`src/rtl/fetch_stage_if.sv`:
```
// Instruction-memory bus and IF/ID bundle between fetch_stage and its neighbours.
// master = fetch_stage side, slave = memory / decode side.
interface fetch_stage_if #(
    parameter int WIDTH = 16,
    parameter int PC_W  = 32
);
    logic [PC_W-1:0]  imem_addr;
    logic [WIDTH-1:0] imem_data;
    logic [WIDTH-1:0] ifid_instr;
    logic [PC_W-1:0]  ifid_pc;
    logic             ifid_ldm_val;
    logic             ifid_int;

    modport master (
        output imem_addr,
        input  imem_data,
        output ifid_instr,
        output ifid_pc,
        output ifid_ldm_val,
        output ifid_int
    );

    modport slave (
        input  imem_addr,
        output imem_data,
        input  ifid_instr,
        input  ifid_pc,
        input  ifid_ldm_val,
        input  ifid_int
    );
endinterface

```
`src/rtl/fetch_stage.sv`:
```
// Fetch stage + IF/ID register: PC select, stalls, flushes, LDM immediate tagging.
// Define IF_INT_EN to enable interrupt-bubble injection.
module fetch_stage #(
    parameter int              WIDTH    = 16,
    parameter int              PC_W     = 32,
    parameter logic [PC_W-1:0] RESET_PC = '0,
    parameter logic [4:0]      LDM_OPC  = 5'h0C
) (
    input  logic             clk,
    input  logic             rst,
    fetch_stage_if.master    bus,
    input  logic             load_use,
    input  logic             freeze_cu,
    input  logic             fetch_pc_en,
    input  logic             flush,
    input  logic [1:0]       pc_sel,
    input  logic [PC_W-1:0]  pc_jmp,
    input  logic [WIDTH-1:0] pop_data,
    input  logic             pop_pc1,
    input  logic             pop_pc2,
    input  logic             int_req,
    output logic [PC_W-1:0]  pc_out
);

    logic [PC_W-1:0]  pc_q,         pc_d;
    logic [WIDTH-1:0] pc_hi_q,      pc_hi_d;
    logic             ldm_pend_q,   ldm_pend_d;
    logic [WIDTH-1:0] ifid_instr_q, ifid_instr_d;
    logic [PC_W-1:0]  ifid_pc_q,    ifid_pc_d;
    logic             ifid_ldm_q,   ifid_ldm_d;
    logic             ifid_int_d;

    logic             stall;
    logic             redir_stk;
    logic             redir_jmp;
    logic             redirect;
    logic             int_acc;
    logic             is_ldm;
    logic [PC_W-1:0]  pc_inc;

    logic             pc_hold;
    logic             pc_adv;
    logic             ifid_nop;
    logic             ifid_hold;
    logic             ifid_bub;
    logic             ifid_adv;

    assign stall     = load_use | freeze_cu | ~fetch_pc_en;
    assign redir_stk = (pc_sel == 2'b10) & pop_pc2;
    assign redir_jmp = (pc_sel == 2'b01);
    assign redirect  = redir_stk | redir_jmp;
    assign pc_inc    = pc_q + 1'b1;

    // The immediate word of an LDM may itself look like an LDM; never chain.
    assign is_ldm = (bus.imem_data[WIDTH-1:WIDTH-5] == LDM_OPC) & ~ldm_pend_q;

    assign pc_hold = ~redirect & (stall | int_acc);
    assign pc_adv  = ~redirect & ~stall & ~int_acc;

    assign ifid_nop  = redirect | flush;
    assign ifid_hold = ~ifid_nop & stall;
    assign ifid_bub  = int_acc;
    assign ifid_adv  = ~ifid_nop & ~stall & ~int_acc;

`ifdef IF_INT_EN
    logic int_pend_q, int_pend_d;
    logic ifid_int_q;

    assign int_acc = int_pend_q & ~stall & ~redirect
                   & ~flush & ~ldm_pend_q;
    // A request landing on the accept cycle must survive the clear.
    assign int_pend_d = int_acc ? int_req : (int_pend_q | int_req);

    always_ff @(posedge clk) begin
        if (rst) begin
            int_pend_q <= 1'b0;
            ifid_int_q <= 1'b0;
        end else begin
            int_pend_q <= int_pend_d;
            ifid_int_q <= ifid_int_d;
        end
    end

    assign bus.ifid_int = ifid_int_q;
`else
    logic int_req_unused;
    logic ifid_int_unused;

    assign int_acc         = 1'b0;
    assign int_req_unused  = int_req;
    assign ifid_int_unused = ifid_int_d;
    assign bus.ifid_int    = 1'b0;
`endif

    always_comb begin
        pc_d    = pc_q;
        pc_hi_d = pc_hi_q;
        if (pop_pc1) begin
            pc_hi_d = pop_data;
        end
        unique case (1'b1)
            redir_stk: pc_d = PC_W'({pc_hi_q, pop_data});
            redir_jmp: pc_d = pc_jmp;
            pc_hold:   pc_d = pc_q;
            pc_adv:    pc_d = pc_inc;
            default:   pc_d = pc_q;
        endcase
    end

    always_comb begin
        ifid_instr_d = ifid_instr_q;
        ifid_pc_d    = ifid_pc_q;
        ifid_ldm_d   = ifid_ldm_q;
        ifid_int_d   = bus.ifid_int;
        ldm_pend_d   = ldm_pend_q;
        unique case (1'b1)
            ifid_nop: begin
                ifid_instr_d = '0;
                ifid_pc_d    = '0;
                ifid_ldm_d   = 1'b0;
                ifid_int_d   = 1'b0;
                ldm_pend_d   = 1'b0;
            end
            ifid_hold: begin
                ifid_instr_d = ifid_instr_q;
            end
            ifid_bub: begin
                ifid_instr_d = '0;
                ifid_pc_d    = pc_q;
                ifid_ldm_d   = 1'b0;
                ifid_int_d   = 1'b1;
            end
            ifid_adv: begin
                ifid_instr_d = bus.imem_data;
                ifid_pc_d    = pc_inc;
                ifid_ldm_d   = ldm_pend_q;
                ifid_int_d   = 1'b0;
                ldm_pend_d   = is_ldm;
            end
            default: begin
                ifid_instr_d = ifid_instr_q;
            end
        endcase
    end

    always_ff @(posedge clk) begin
        if (rst) begin
            pc_q         <= RESET_PC;
            pc_hi_q      <= '0;
            ldm_pend_q   <= 1'b0;
            ifid_instr_q <= '0;
            ifid_pc_q    <= '0;
            ifid_ldm_q   <= 1'b0;
        end else begin
            pc_q         <= pc_d;
            pc_hi_q      <= pc_hi_d;
            ldm_pend_q   <= ldm_pend_d;
            ifid_instr_q <= ifid_instr_d;
            ifid_pc_q    <= ifid_pc_d;
            ifid_ldm_q   <= ifid_ldm_d;
        end
    end

    assign bus.imem_addr    = pc_q;
    assign bus.ifid_instr   = ifid_instr_q;
    assign bus.ifid_pc      = ifid_pc_q;
    assign bus.ifid_ldm_val = ifid_ldm_q;
    assign pc_out           = pc_q;

endmodule

```
`src/flat_wrapper.sv`:
```
// flat-port wrapper written by rule: the top's interface ports become plain ports
module fetch_stage_flat 
#(
    parameter int              WIDTH    = 16,
    parameter int              PC_W     = 32,
    parameter logic [PC_W-1:0] RESET_PC = '0,
    parameter logic [4:0]      LDM_OPC  = 5'h0C
)
  (clk, rst, load_use, freeze_cu, fetch_pc_en, flush, pc_sel, pc_jmp, pop_data, pop_pc1, pop_pc2, int_req, pc_out, bus_imem_addr, bus_imem_data, bus_ifid_instr, bus_ifid_pc, bus_ifid_ldm_val, bus_ifid_int);
  fetch_stage_if #(.WIDTH(WIDTH), .PC_W(PC_W)) bus_i ();
  input  logic clk;
  input  logic rst;
  input  logic load_use;
  input  logic freeze_cu;
  input  logic fetch_pc_en;
  input  logic flush;
  input  logic [1:0] pc_sel;
  input  logic [PC_W-1:0] pc_jmp;
  input  logic [WIDTH-1:0] pop_data;
  input  logic pop_pc1;
  input  logic pop_pc2;
  input  logic int_req;
  output logic [PC_W-1:0] pc_out;
  output wire logic [$bits(bus_i.imem_addr)-1:0] bus_imem_addr;
  input wire logic [$bits(bus_i.imem_data)-1:0] bus_imem_data;
  output wire logic [$bits(bus_i.ifid_instr)-1:0] bus_ifid_instr;
  output wire logic [$bits(bus_i.ifid_pc)-1:0] bus_ifid_pc;
  output wire logic [$bits(bus_i.ifid_ldm_val)-1:0] bus_ifid_ldm_val;
  output wire logic [$bits(bus_i.ifid_int)-1:0] bus_ifid_int;
  assign bus_imem_addr = bus_i.imem_addr;
  assign bus_i.imem_data = bus_imem_data;
  assign bus_ifid_instr = bus_i.ifid_instr;
  assign bus_ifid_pc = bus_i.ifid_pc;
  assign bus_ifid_ldm_val = bus_i.ifid_ldm_val;
  assign bus_ifid_int = bus_i.ifid_int;
  fetch_stage #(.WIDTH(WIDTH), .PC_W(PC_W), .RESET_PC(RESET_PC), .LDM_OPC(LDM_OPC)) u_core (.clk(clk), .rst(rst), .bus(bus_i), .load_use(load_use), .freeze_cu(freeze_cu), .fetch_pc_en(fetch_pc_en), .flush(flush), .pc_sel(pc_sel), .pc_jmp(pc_jmp), .pop_data(pop_data), .pop_pc1(pop_pc1), .pop_pc2(pop_pc2), .int_req(int_req), .pc_out(pc_out));
endmodule
```
`config.mk`:
```
export PLATFORM = ihp-sg13g2
export DESIGN_NAME = fetch_stage_flat
export DESIGN_NICKNAME = d
export VERILOG_FILES = /design/src/rtl/fetch_stage_if.sv /design/src/rtl/fetch_stage.sv /design/src/flat_wrapper.sv
export SDC_FILE = /design/constraint.sdc
export NUM_CORES = 1
export LEC_CHECK = 0
export BUFFER_PORTS_ARGS = -buffer_cell sg13g2_buf_1
export CAP_MARGIN = 40
export CORE_ASPECT_RATIO = 0.6
export CORE_UTILIZATION = 40
export CTS_BUF_LIST = sg13g2_buf_4
export CTS_CLUSTER_SIZE = 6
export DETAILED_ROUTE_END_ITERATION = 10
export PLACE_DENSITY = 0.73
export REMOVE_ABC_BUFFERS = 1
export SLEW_MARGIN = 20
export SYNTH_ARGS = -nofsm -noshare
export SYNTH_HDL_FRONTEND = slang
export SYNTH_SLANG_ARGS = --single-unit
export TNS_END_PERCENT = 100
```
`constraint.sdc`:
```
create_clock -name clk -period 1.6 [get_ports clk]
set_clock_uncertainty 0.15 [all_clocks]
set_input_delay 0.08 -clock clk [delete_from_list [all_inputs] [get_ports clk]]
set_output_delay 0.08 -clock clk [all_outputs]
set_load 0.1 [all_outputs]
```
==> summary.md, run 1 <==
| Metric | Value |
|---|---|
| Initial antenna violation count | `0` |
| CP Launch Type | `register` |
| DRT iter0 DRCs | `between 400 and 500` |
| Die H | `about 160 um` |
| RSZ-0062 raised after global routing | `yes` |
| Largest net degree at the start of global routing | `17` |
| Post-layout min period | `around 1.6 ns` |
| Final period utilization | `between 90 and 100%` |
| Avg Cell Area, Syn | `14.8 um^2` |
| Critical Path RT | `1.62 ns` |
| Top cell type by total area after synthesis | `dfrbpq_1` |
| Root Buffer | `buf_4` |
| Failing checks | `fanout limit` |
| Netlist cell types | `35` |
| Final setup fails | `0` |
| Commonest cells post-synth | `dfrbpq_1, nor2_1, buf_1` |
| Worst-path fanout max | `8` |
| F_max | `0.631 GHz` |
| Pwr dens | `a little under 400 nW/um^2` |
| Nets | `roughly 1.2k` |
| Worst-Skew Late Latency | `about 0.31 ns` |
| CORE AREA | `around 26000 um^2` |
| Worst hold path type | `in2reg` |
| Starting Density | `40.7%` |
| Synthesized area | `around 11000 um^2` |
| Top cell type's share of synthesized area | `between 40% and 50%` |
| Global route overflow | `0` |
| Crit path from | `u_core.bus.imem_addr[7]$_SDFFE_PP0P_` |
| Final Power | `about 5700 uW` |
| Total CTS buffers | `17` |
| Tap cell count | `0` |
| Area Overhead vs Synth | `36.1%` |
| Crit path arrival time | `between 1.5 and 2 ns` |
| Antenna Nets Post-Route | `0` |
| Status | `finished, violations left` |
| First-pass GRT wire length | `between 40000 and 50000 um` |
| WL/cell | `27.8 um` |
| Hold path start | `fetch_pc_en` |
| Max-fanout violation count | `1` |
| Cell Count Post-Placement | `slightly above 1k` |
| Slew Limit Fails | `0` |
| Cells after Synth | `between 700 and 800` |
| Port Buffers | `about 190` |
| Clock slew seen by the registers of the worst setup and hold paths | `approximately 0.060 ns` |
| Sequential cell area fraction in the yosys report | `~45%` |
| Fin. Hold Viols | `0` |
| Reg2reg start | `u_core.bus.imem_addr[7]$_SDFFE_PP0P_` |
| Vias per Instance | `between 5 and 6` |
| I/O Pins | `~190` |
| CTS tree | `done` |
| Fraction of layout cells with a size suffix above 1 | `between 5 and 6%` |
| Drt drc | `0` |
| Core Util, Final | `55.4%` |
| Post-route insts no fill | `1154` |
| Total number of vias | `between 6k and 7k` |
| N_diodes | `0` |
| Max clock buf depth | `2` |
| Relative slew slack | `around four fifths` |
| Clock sinks | `98` |
| Post-detail-place hpwl | `roughly 25000 um` |
| Die area | `around 40000 um^2` |
| CTS H-tree depth | `4` |
| GP Congestion | `between 0.5 and 0.6` |
| Primary FF master, synth | `dfrbpq_1` |
| Worst Max-Slew Pin Slew | `0.473 ns` |
| Ranking of synthesized cells by area | `dfrbpq_1, nor2_1, o21ai_1, buf_1, nand2_1` |
| Vias in the first global route | `6720` |
| Flops & latches, synth | `98` |
| P_leak | `0.796 uW` |
| GRT Overall Usage | `between 10% and 20%` |
| Peak VDD IR | `6360 uV` |
| Crit end category | `register` |
| FP Rows | `33` |
| Final wirelength | `about 32000 um` |
| Max-cap violation count | `0` |
| Most numerous cell in the Yosys netlist | `dfrbpq_1` |
| Pre-antenna DRT Iters | `5` |
| Critical path type | `reg2reg` |
| Die extent in x | `246 um` |
| Ys Warns | `1` |
## cell type report
cell class	instances	area, um^2
fillers	1536	11700
multi-input cells	507	4950
flip-flops and latches	98	4810
repair buffers	400	3700
tie cells	99	719
clock buffers	17	247
inverters	19	103
clock inverters	14	76.2
## report_power, final
part | internal [uW] | total [uW] | switching [uW]
Clock | 416 | 1020 | 605
Sequential | 3410 | 3450 | 39.4
Combinational | 328 | 1190 | 865
Total | 4160 | 5670 | 1510
## flip-flops by register name, summed over array words and instances, names as in the netlist
signal / cells
u_core.bus.ifid_instr: 16
u_core.bus.ifid_ldm_val: 1
u_core.bus.ifid_pc: 32
u_core.bus.imem_addr: 32
u_core.ldm_pend_q: 1
u_core.pc_hi_q: 16
## cells by family after synthesis
group	Yosys count	share of synthesized area, %
other cells	2	0.135
simple gates	312	25.6
xor+xnor	30	4.06
buf+inv	118	9.53
mux	5	0.845
compound gates	160	15.1
flops	98	44.7
## per-layer routing
metal	vias up	wire length, um	GRT usage [%]	part of all wire (%)
Metal3	226	15200	18.5	48
Metal2	2945	15200	23.8	47
Metal1	3306	-	-	-
Metal5	-	220	0.190	0.69
Metal4	10	1380	0.223	4.3
## critical path, cell delays in order (launching register included)
cell and delay, ns:
dfrbpq_2 0.20, nand4_1 0.14, buf_4 0.12, or4_2 0.35, nor4_2 0.21, buf_1 0.12
xnor2_1 0.06, o21ai_1 0.09
## cell usage in the layout (no fill, tap or decap), types with 5 or more instances in the layout
cell type      count
buf_1            296
tiehi             98
dfrbpq_1          92
nor2_1            78
dlygate4sd3_1     74
nand2_1           65
o21ai_1           59
a21oi_1           46
nor3_1            37
inv_1             33
a22oi_1           32
buf_4             27
nand2b_1          26
nand3_1           22
xnor2_1           22
buf_2             19
and2_1            17
nand4_1           15
a221oi_1          15
nor4_1            15
nor4_2             9
or2_1              8
xor2_1             8
a21o_1             8
and3_1             6
dfrbpq_2           6
mux2_1             5
## stage by stage
stage | hold WS (ns) | setup slack [ns] | instance area, um^2 | setup TNS [ns]
after global placement | 0.113 | 0.0617 | 12800 | 0
after CTS | 0.0301 | 0.000964 | 14400 | 0
after detailed placement | 0.121 | 0.00316 | 12800 | 0
after floorplan | -0.0173 | -0.939 | 10500 | -48.96
final | 0.0497 | 0.0154 | 14600 | 0
after global routing | 0.0223 | -0.0717 | 14600 | -0.529
## what timing repair did
item                                    4_1_cts  5_1_grt
setup buffers                                 0       14
hold endpoints to repair                     68        0
hold buffers                                 74        0
endpoints found under the setup margin        3       43
gates resized for setup                       0       23
pin swaps                                     1       14
## path summary, 6_finish.rpt
kind | cells after the start | slack, ns | endpoint
worst max-delay path | 7 | 0.02 | u_core.bus.ifid_pc[28]$_SDFFE_PP0P_
worst min-delay path | 3 | 0.05 | u_core.bus.imem_addr[1]$_SDFFE_PP0P_
worst max register to register | 7 | 0.02 | u_core.bus.ifid_pc[28]$_SDFFE_PP0P_
worst min register to register | 2 | 0.14 | u_core.bus.ifid_pc[9]$_SDFFE_PP0P_
Note: power is estimated with default switching activity, not from simulation.
==> inputs of run 2 (changes only) <==
- ABC_CLOCK_PERIOD_IN_PS: unset -> 1600
- GPL_TIMING_DRIVEN: unset -> 0
- MAX_ROUTING_LAYER: unset -> Metal4
==> run 2 against run 1 <==
  * Total power up 0.97%
  * The run ends with fanout limit, setup timing unresolved
  * Non-clock buffer count down 4
  * Clock-buffer cell count unchanged
  * Global-route usage up 5.0 points
  * Critical path depth up 1
  * Largest cell class unchanged
  * Fmax down 3.1%
  * Highest routed layer is now Metal4
  * Sequential share of layout area down 0.42 points
  * Cell area up 1.6%
==> summary.md, run 2 (synthesized netlist as in run 1, its figures left out) <==
| Metric | Value |
|---|---|
| Status | `finished, violations left` |
| Failing checks | `fanout limit, setup timing` |
| Most frequent cells in the layout | `buf_1, tiehi, dfrbpq_1` |
| RSZ-0062 raised after global routing | `yes` |
| Nets | `1213 (-0.33%)` |
| Worst hold path type | `in2reg` |
| Largest net degree at the start of global routing | `17 (unchanged)` |
| First-pass GRT wire length | `49900 um (+5.0%)` |
| Core Util, Final | `56.3% (+0.86 points)` |
| Tap cell count | `0 (unchanged)` |
| Hold Path End | `u_core.bus.imem_addr[3]$_SDFFE_PP0P_` |
| Crit end category | `register` |
| Starting Density | `40.7% (unchanged)` |
| Number of fill cells in the layout | `1526 (-0.65%)` |
| R2R Path End | `u_core.bus.imem_addr[16]$_SDFFE_PP0P_` |
| Final wirelength | `35200 um (+10%)` |
| CTS tree | `done` |
| F_max | `0.611 GHz (-3.1%)` |
| Fin. Hold Viols | `0 (unchanged)` |
| GRT Overall Usage | `15.5% (+5.0 points)` |
| Switching Share | `27.2% (+0.55 points)` |
| Total CTS buffers | `17 (unchanged)` |
| Int Pwr | `4160 uW (+0.21%)` |
| Relative slew slack | `79.8% (-1.3 points)` |
| FP Rows | `33 (unchanged)` |
| Setup ws final | `-0.0354 ns (-0.0507 ns)` |
| Clock sinks | `98 (unchanged)` |
| Vias per Instance | `5.89 (+4.7%)` |
| Initial antenna violation count | `0 (unchanged)` |
| Die area | `39900 um^2 (unchanged)` |
| Hold path depth | `4 (+1)` |
| Clock share of power | `18.1% (about the same)` |
| Post-layout min period | `1.64 ns (+0.0507 ns)` |
| Port Buffers | `186 (unchanged)` |
| Die H | `162 um (unchanged)` |
| Critical path type | `reg2reg` |
| P_leak | `0.784 uW (-1.6%)` |
| Most common cell after layout, fill and taps aside | `buf_1` |
| Crit path arrival time | `1.65 ns (+0.04 ns)` |
| Worst-path fanout max | `4 (-4)` |
| Vias in the first global route | `6770 (+0.74%)` |
| Final setup fails | `5 (+5)` |
| Reg2reg start | `u_core.bus.imem_addr[10]$_SDFFE_PP0P_` |
| Antenna Nets Post-Route | `0 (unchanged)` |
| Crit path from | `u_core.bus.imem_addr[10]$_SDFFE_PP0P_` |
| Final TNS setup | `-0.0670 ns (-0.0670 ns)` |
| WL/cell | `30.6 um (+10%)` |
| CORE AREA | `26300 um^2 (unchanged)` |
| Global route overflow | `0 (unchanged)` |
| Fraction of layout cells with a size suffix above 1 | `9.65% (+3.8 points)` |
| Peak VDD IR | `16800 uV (+160%)` |
| Pre-antenna DRT Iters | `5 (unchanged)` |
| Post-route design area | `14800 um^2 (+1.6%)` |
| Clock slew seen by the registers of the worst setup and hold paths | `0.06 ns (about the same)` |
| DRT iter0 DRCs | `493 (+4.0%)` |
| Max clock buf depth | `2 (unchanged)` |
| Post-detail-place hpwl | `26400 um (+3.9%)` |
| Max-cap violation count | `0 (unchanged)` |
| GP Congestion | `0.684 (+23%)` |
| Hold path start | `rst` |
| CP Launch Type | `register` |
| Seq pwr share | `60.9% (about the same)` |
| Final period utilization | `102% (+3.2 points)` |
| Die extent in x | `246 um (unchanged)` |
| Pwr dens | `386 nW/um^2 (-0.58%)` |
| Max-fanout violation count | `1 (unchanged)` |
| I/O Pins | `189 (unchanged)` |
| Drt drc | `0 (unchanged)` |
| Total number of vias | `6770 (+4.4%)` |
| Root Buffer | `buf_4` |
| Worst Reg-to-Reg Cells | `8 (+1)` |
| Comb pwr share | `21.0% (about the same)` |
| Final Power | `5720 uW (+0.97%)` |
| Slew Limit Fails | `0 (unchanged)` |
| Dpl cell area | `12500 um^2 (-3.0%)` |
| Worst Max-Slew Pin Slew | `0.507 ns (+0.0338 ns)` |
| N_diodes | `0 (unchanged)` |
| CTS H-tree depth | `4 (unchanged)` |
| Worst hold slack | `0.0221 ns (-0.0276 ns)` |
| FF-to-FF setup slack | `-0.04 ns (-0.05 ns)` |
| Worst-Skew Late Latency | `0.31 ns (about the same)` |
| Area Overhead vs Synth | `38.2%` |
| Critical Path RT | `1.61 ns (about the same)` |
| NetSw | `1560 uW (+3.1%)` |
## run 2: cell types whose count changed in the layout (fill, tap and decap cells not counted), sizes merged
cell and change:
buf +2, dlygate4sd3 -6
## run 2: area by class of cell
| cell class | count | area, um^2 | area share (%) |
|---|---|---|---|
| multi-input combinational | 507 | 5080 | 34.3 |
| tie | 99 | 719 | 4.84 |
| clock inverter | 14 | 76.2 | 0.514 |
| clock buffer | 17 | 247 | 1.66 |
| inverter | 19 | 103 | 0.697 |
| timing repair buffer | 396 | 3780 | 25.5 |
| sequential | 98 | 4820 | 32.5 |
## run 2: worst max path at each step
stage / to / cells after the start
floorplan: u_core.bus.ifid_pc[31]$_SDFFE_PP0P_ / 5
global placement: u_core.bus.ifid_pc[25]$_SDFFE_PP0P_ / 6
detailed placement: u_core.bus.ifid_pc[25]$_SDFFE_PP0P_ / 13
CTS: u_core.bus.imem_addr[17]$_SDFFE_PP0P_ / 8
global route: u_core.bus.ifid_pc[28]$_SDFFE_PP0P_ / 9
finish: u_core.bus.imem_addr[16]$_SDFFE_PP0P_ / 8
## run 2: what timing repair did
action	in CTS	in global routing
endpoints found under the setup margin	71	51
hold endpoints to repair	64	0
setup buffers	25	45
hold buffers	68	0
pin swaps	10	21
gates resized for setup	51	46
## run 2: power groups by stage
stage,clock network [uW],logic (uW),registers [uW]
3_3_place_gp,0,935,3550
4_1_cts,1050,1130,3480
6_report,1040,1200,3480
3_5_place_dp,0,1010,3530
2_1_floorplan,0,261,3970
5_1_grt,1140,1260,3480
## run 2: worst max-delay path, cell delays in order (launching register included)
cell	delay [ns]
dfrbpq_2	0.21
nand4_1	0.14
buf_4	0.12
buf_8	0.08
or4_2	0.34
buf_4	0.12
nor3_2	0.11
o21ai_1	0.08
a221oi_1	0.14
## run 2: stage by stage
stage,worst slack (ns),std cells
6_report,-0.0354,1150
5_1_grt,-0.123,1150
4_1_cts,0.000417,1110
3_5_place_dp,-0.994,990
3_3_place_gp,-2.18,909
2_1_floorplan,-0.939,723
## run 2: layer usage
| layer | GRT usage, % | part of all wire (%) | vias to the layer above | wire length [um] |
|---|---|---|---|---|
| Metal5 | - | 0 | - | 0 |
| Metal4 | 0.257 | 6.0 | 0 | 2120 |
| Metal3 | 19.6 | 48 | 336 | 16800 |
| Metal2 | 25.4 | 46 | 3138 | 16300 |
| Metal1 | - | - | 3296 | - |
==> inputs of run 3 (changes only) <==
- CORE_UTILIZATION: 40 -> 49
- PLACE_DENSITY: 0.73 -> 0.86
==> run 3 against run 2 <==
  * The run still ends with fanout limit, setup timing unresolved
  * Setup slack lost 0.026 ns
  * Fmax shrank 1.6%
  * Hold slack gained 0.0067 ns
  * Cell count grew 0.35%
  * Wire length grew 1.7%
  * Critical endpoint is now u_core.bus.imem_addr[24]$_SDFFE_PP0P_
  * Largest cell class unchanged
  * Largest power group unchanged
==> summary.md, run 3 (synthesized netlist as in run 1, its figures left out) <==
| Metric | Value |
|---|---|
| Final Power | `5700 uW (-0.39%)` |
| Initial antenna violation count | `0 (unchanged)` |
| Final period utilization | `104% (+1.6 points)` |
| FP Rows | `29 (-12%)` |
| P_leak | `0.469 uW (-40%)` |
| Crit path arrival time | `1.67 ns (+0.02 ns)` |
| CORE AREA | `20900 um^2 (-21%)` |
| N_diodes | `0 (unchanged)` |
| Failing checks | `fanout limit, setup timing` |
| Critical path type | `reg2reg` |
| GRT Overall Usage | `18.8% (+3.3 points)` |
| Nets | `1217 (+0.33%)` |
| Slew Limit Fails | `0 (unchanged)` |
| Global route overflow | `0 (unchanged)` |
| Max clock buf depth | `2 (unchanged)` |
| Post-layout min period | `1.66 ns (+0.0259 ns)` |
| Crit end category | `register` |
| Total number of vias | `7096 (+4.8%)` |
| Critical Path RT | `1.61 ns (about the same)` |
| Dpl cell area | `12500 um^2 (about the same)` |
| Post-detail-place hpwl | `25500 um (-3.7%)` |
| Vias in the first global route | `6845 (+1.1%)` |
| Vias per Instance | `6.15 (+4.5%)` |
| Core Util, Final | `70.9% (+15 points)` |
| Fin. Hold Viols | `0 (unchanged)` |
| RSZ-0062 raised after global routing | `yes` |
| CP Launch Type | `register` |
| Crit-path slowest cell | `or4_1` |
| Pre-antenna DRT Iters | `5 (unchanged)` |
| Final wirelength | `35800 um (+1.7%)` |
| Antenna Nets Post-Route | `0 (unchanged)` |
| Total CTS buffers | `17 (unchanged)` |
| Worst-Skew Late Latency | `0.31 ns (about the same)` |
| Peak VDD IR | `8410 uV (-50%)` |
| Fraction of layout cells with a size suffix above 1 | `9.27% (-0.38 points)` |
| CP peak stage delay | `0.22 ns (-0.12 ns)` |
| F_max | `0.602 GHz (-1.6%)` |
| Clock sinks | `98 (unchanged)` |
| GP Congestion | `0.701 (+2.5%)` |
| Worst hold path type | `in2reg` |
| Final setup fails | `5 (unchanged)` |
| Setup ws final | `-0.0612 ns (-0.0259 ns)` |
| Largest net degree at the start of global routing | `17 (unchanged)` |
| DRT iter0 DRCs | `667 (+35%)` |
| Worst-path fanout max | `8 (+4)` |
| Root Buffer | `buf_4` |
| Pre-CTS setup slack | `-0.850 ns (+0.145 ns)` |
| CTS H-tree depth | `4 (unchanged)` |
| I/O Pins | `189 (unchanged)` |
| Die H | `150 um (-7.6%)` |
| Most common cell after layout, fill and taps aside | `buf_1` |
| Clock slew seen by the registers of the worst setup and hold paths | `0.06 ns (about the same)` |
| Post-route insts no fill | `1154 (+0.35%)` |
| Die extent in x | `226 um (-8.3%)` |
| Pwr dens | `385 nW/um^2 (-0.23%)` |
| Post-route design area | `14800 um^2 (-0.16%)` |
| Relative slew slack | `80.3% (+0.47 points)` |
| First-pass GRT wire length | `51400 um (+3.0%)` |
| CP cell instances | `nand4_1 -> buf_2 -> buf_1 -> or4_1 -> buf_4 -> nor4_2 -> xnor2_1 -> a221oi_1` |
| Cell Count Post-Placement | `991 (+0.10%)` |
| Most frequent cells in the layout | `buf_1, tiehi, dfrbpq_1` |
| Drt drc | `0 (unchanged)` |
| Die area | `33800 um^2 (-15%)` |
| Max-cap violation count | `0 (unchanged)` |
| Worst Max-Slew Pin Slew | `0.495 ns (-0.0117 ns)` |
| Area Overhead vs Synth | `38.0%` |
| WL/cell | `31.1 um (+1.3%)` |
| Status | `finished, violations left` |
| Starting Density | `51.4% (+11 points)` |
| CTS tree | `done` |
| Max-fanout violation count | `1 (unchanged)` |
| Tap cell count | `0 (unchanged)` |
| Port Buffers | `186 (unchanged)` |
==> run 3: what timing repair did <==
item,CTS,global route
pin swaps,13,23
gates resized for setup,36,50
setup buffers,28,34
hold buffers,70,0
endpoints found under the hold margin,66,0
endpoints found under the setup margin,69,63
==> run 3: path summary, 6_finish.rpt <==
path / from / end / slack, ns / cells after the start
worst max register to register: u_core.bus.imem_addr[10]$_SDFFE_PP0P_ / u_core.bus.imem_addr[24]$_SDFFE_PP0P_ / -0.06 / 8
worst max-delay path: u_core.bus.imem_addr[10]$_SDFFE_PP0P_ / u_core.bus.imem_addr[24]$_SDFFE_PP0P_ / -0.06 / 8
worst min-delay path: pc_jmp[29] / u_core.bus.imem_addr[29]$_SDFFE_PP0P_ / 0.03 / 5
worst min register to register: u_core.bus.ifid_pc[26]$_SDFFE_PP0P_ / u_core.bus.ifid_pc[26]$_SDFFE_PP0P_ / 0.14 / 2
==> run 3: where the power goes <==
part	internal [uW]	switching [uW]	total [uW]
registers	3420	67.4	3480
logic	333	875	1210
clock network	416	589	1000
==> run 3: layout make-up <==
class | instances | area [um^2]
clock inverters | 14 | 76.2
fillers | 979 | 6080
flip-flops and latches | 98 | 4830
tie cells | 99 | 719
multi-input cells | 507 | 5060
repair buffers | 400 | 3780
inverters | 19 | 103
clock buffers | 17 | 247
==> run 3: through the flow <==
step / hold WS (ns) / TNS [ns]
2_1_floorplan: -0.0173 / -48.96
3_3_place_gp: 0.0983 / -101.78
3_5_place_dp: 0.109 / -35.89
4_1_cts: 0.00322 / 0
5_1_grt: 0.0106 / -0.708
6_report: 0.0288 / -0.148
==> run 3: routing by layer <==
metal / routed length (um) / part of all wire, % / GRT usage [%]
Metal5: 0 / 0 / -
Metal4: 2700 / 7.5 / 0.335
Metal3: 16800 / 47 / 22.8
Metal2: 16400 / 46 / 31.8
==> run 3: worst max-delay path, delay by kind of cell, from the launching register on <==
kind	cells	cell delay [ns]
AOI/OAI and AO/OA	1	0.15
xor gates and xnor gates	1	0.13
buffers and inverters	3	0.34
DFF	1	0.21
and+or+nand+nor	3	0.53
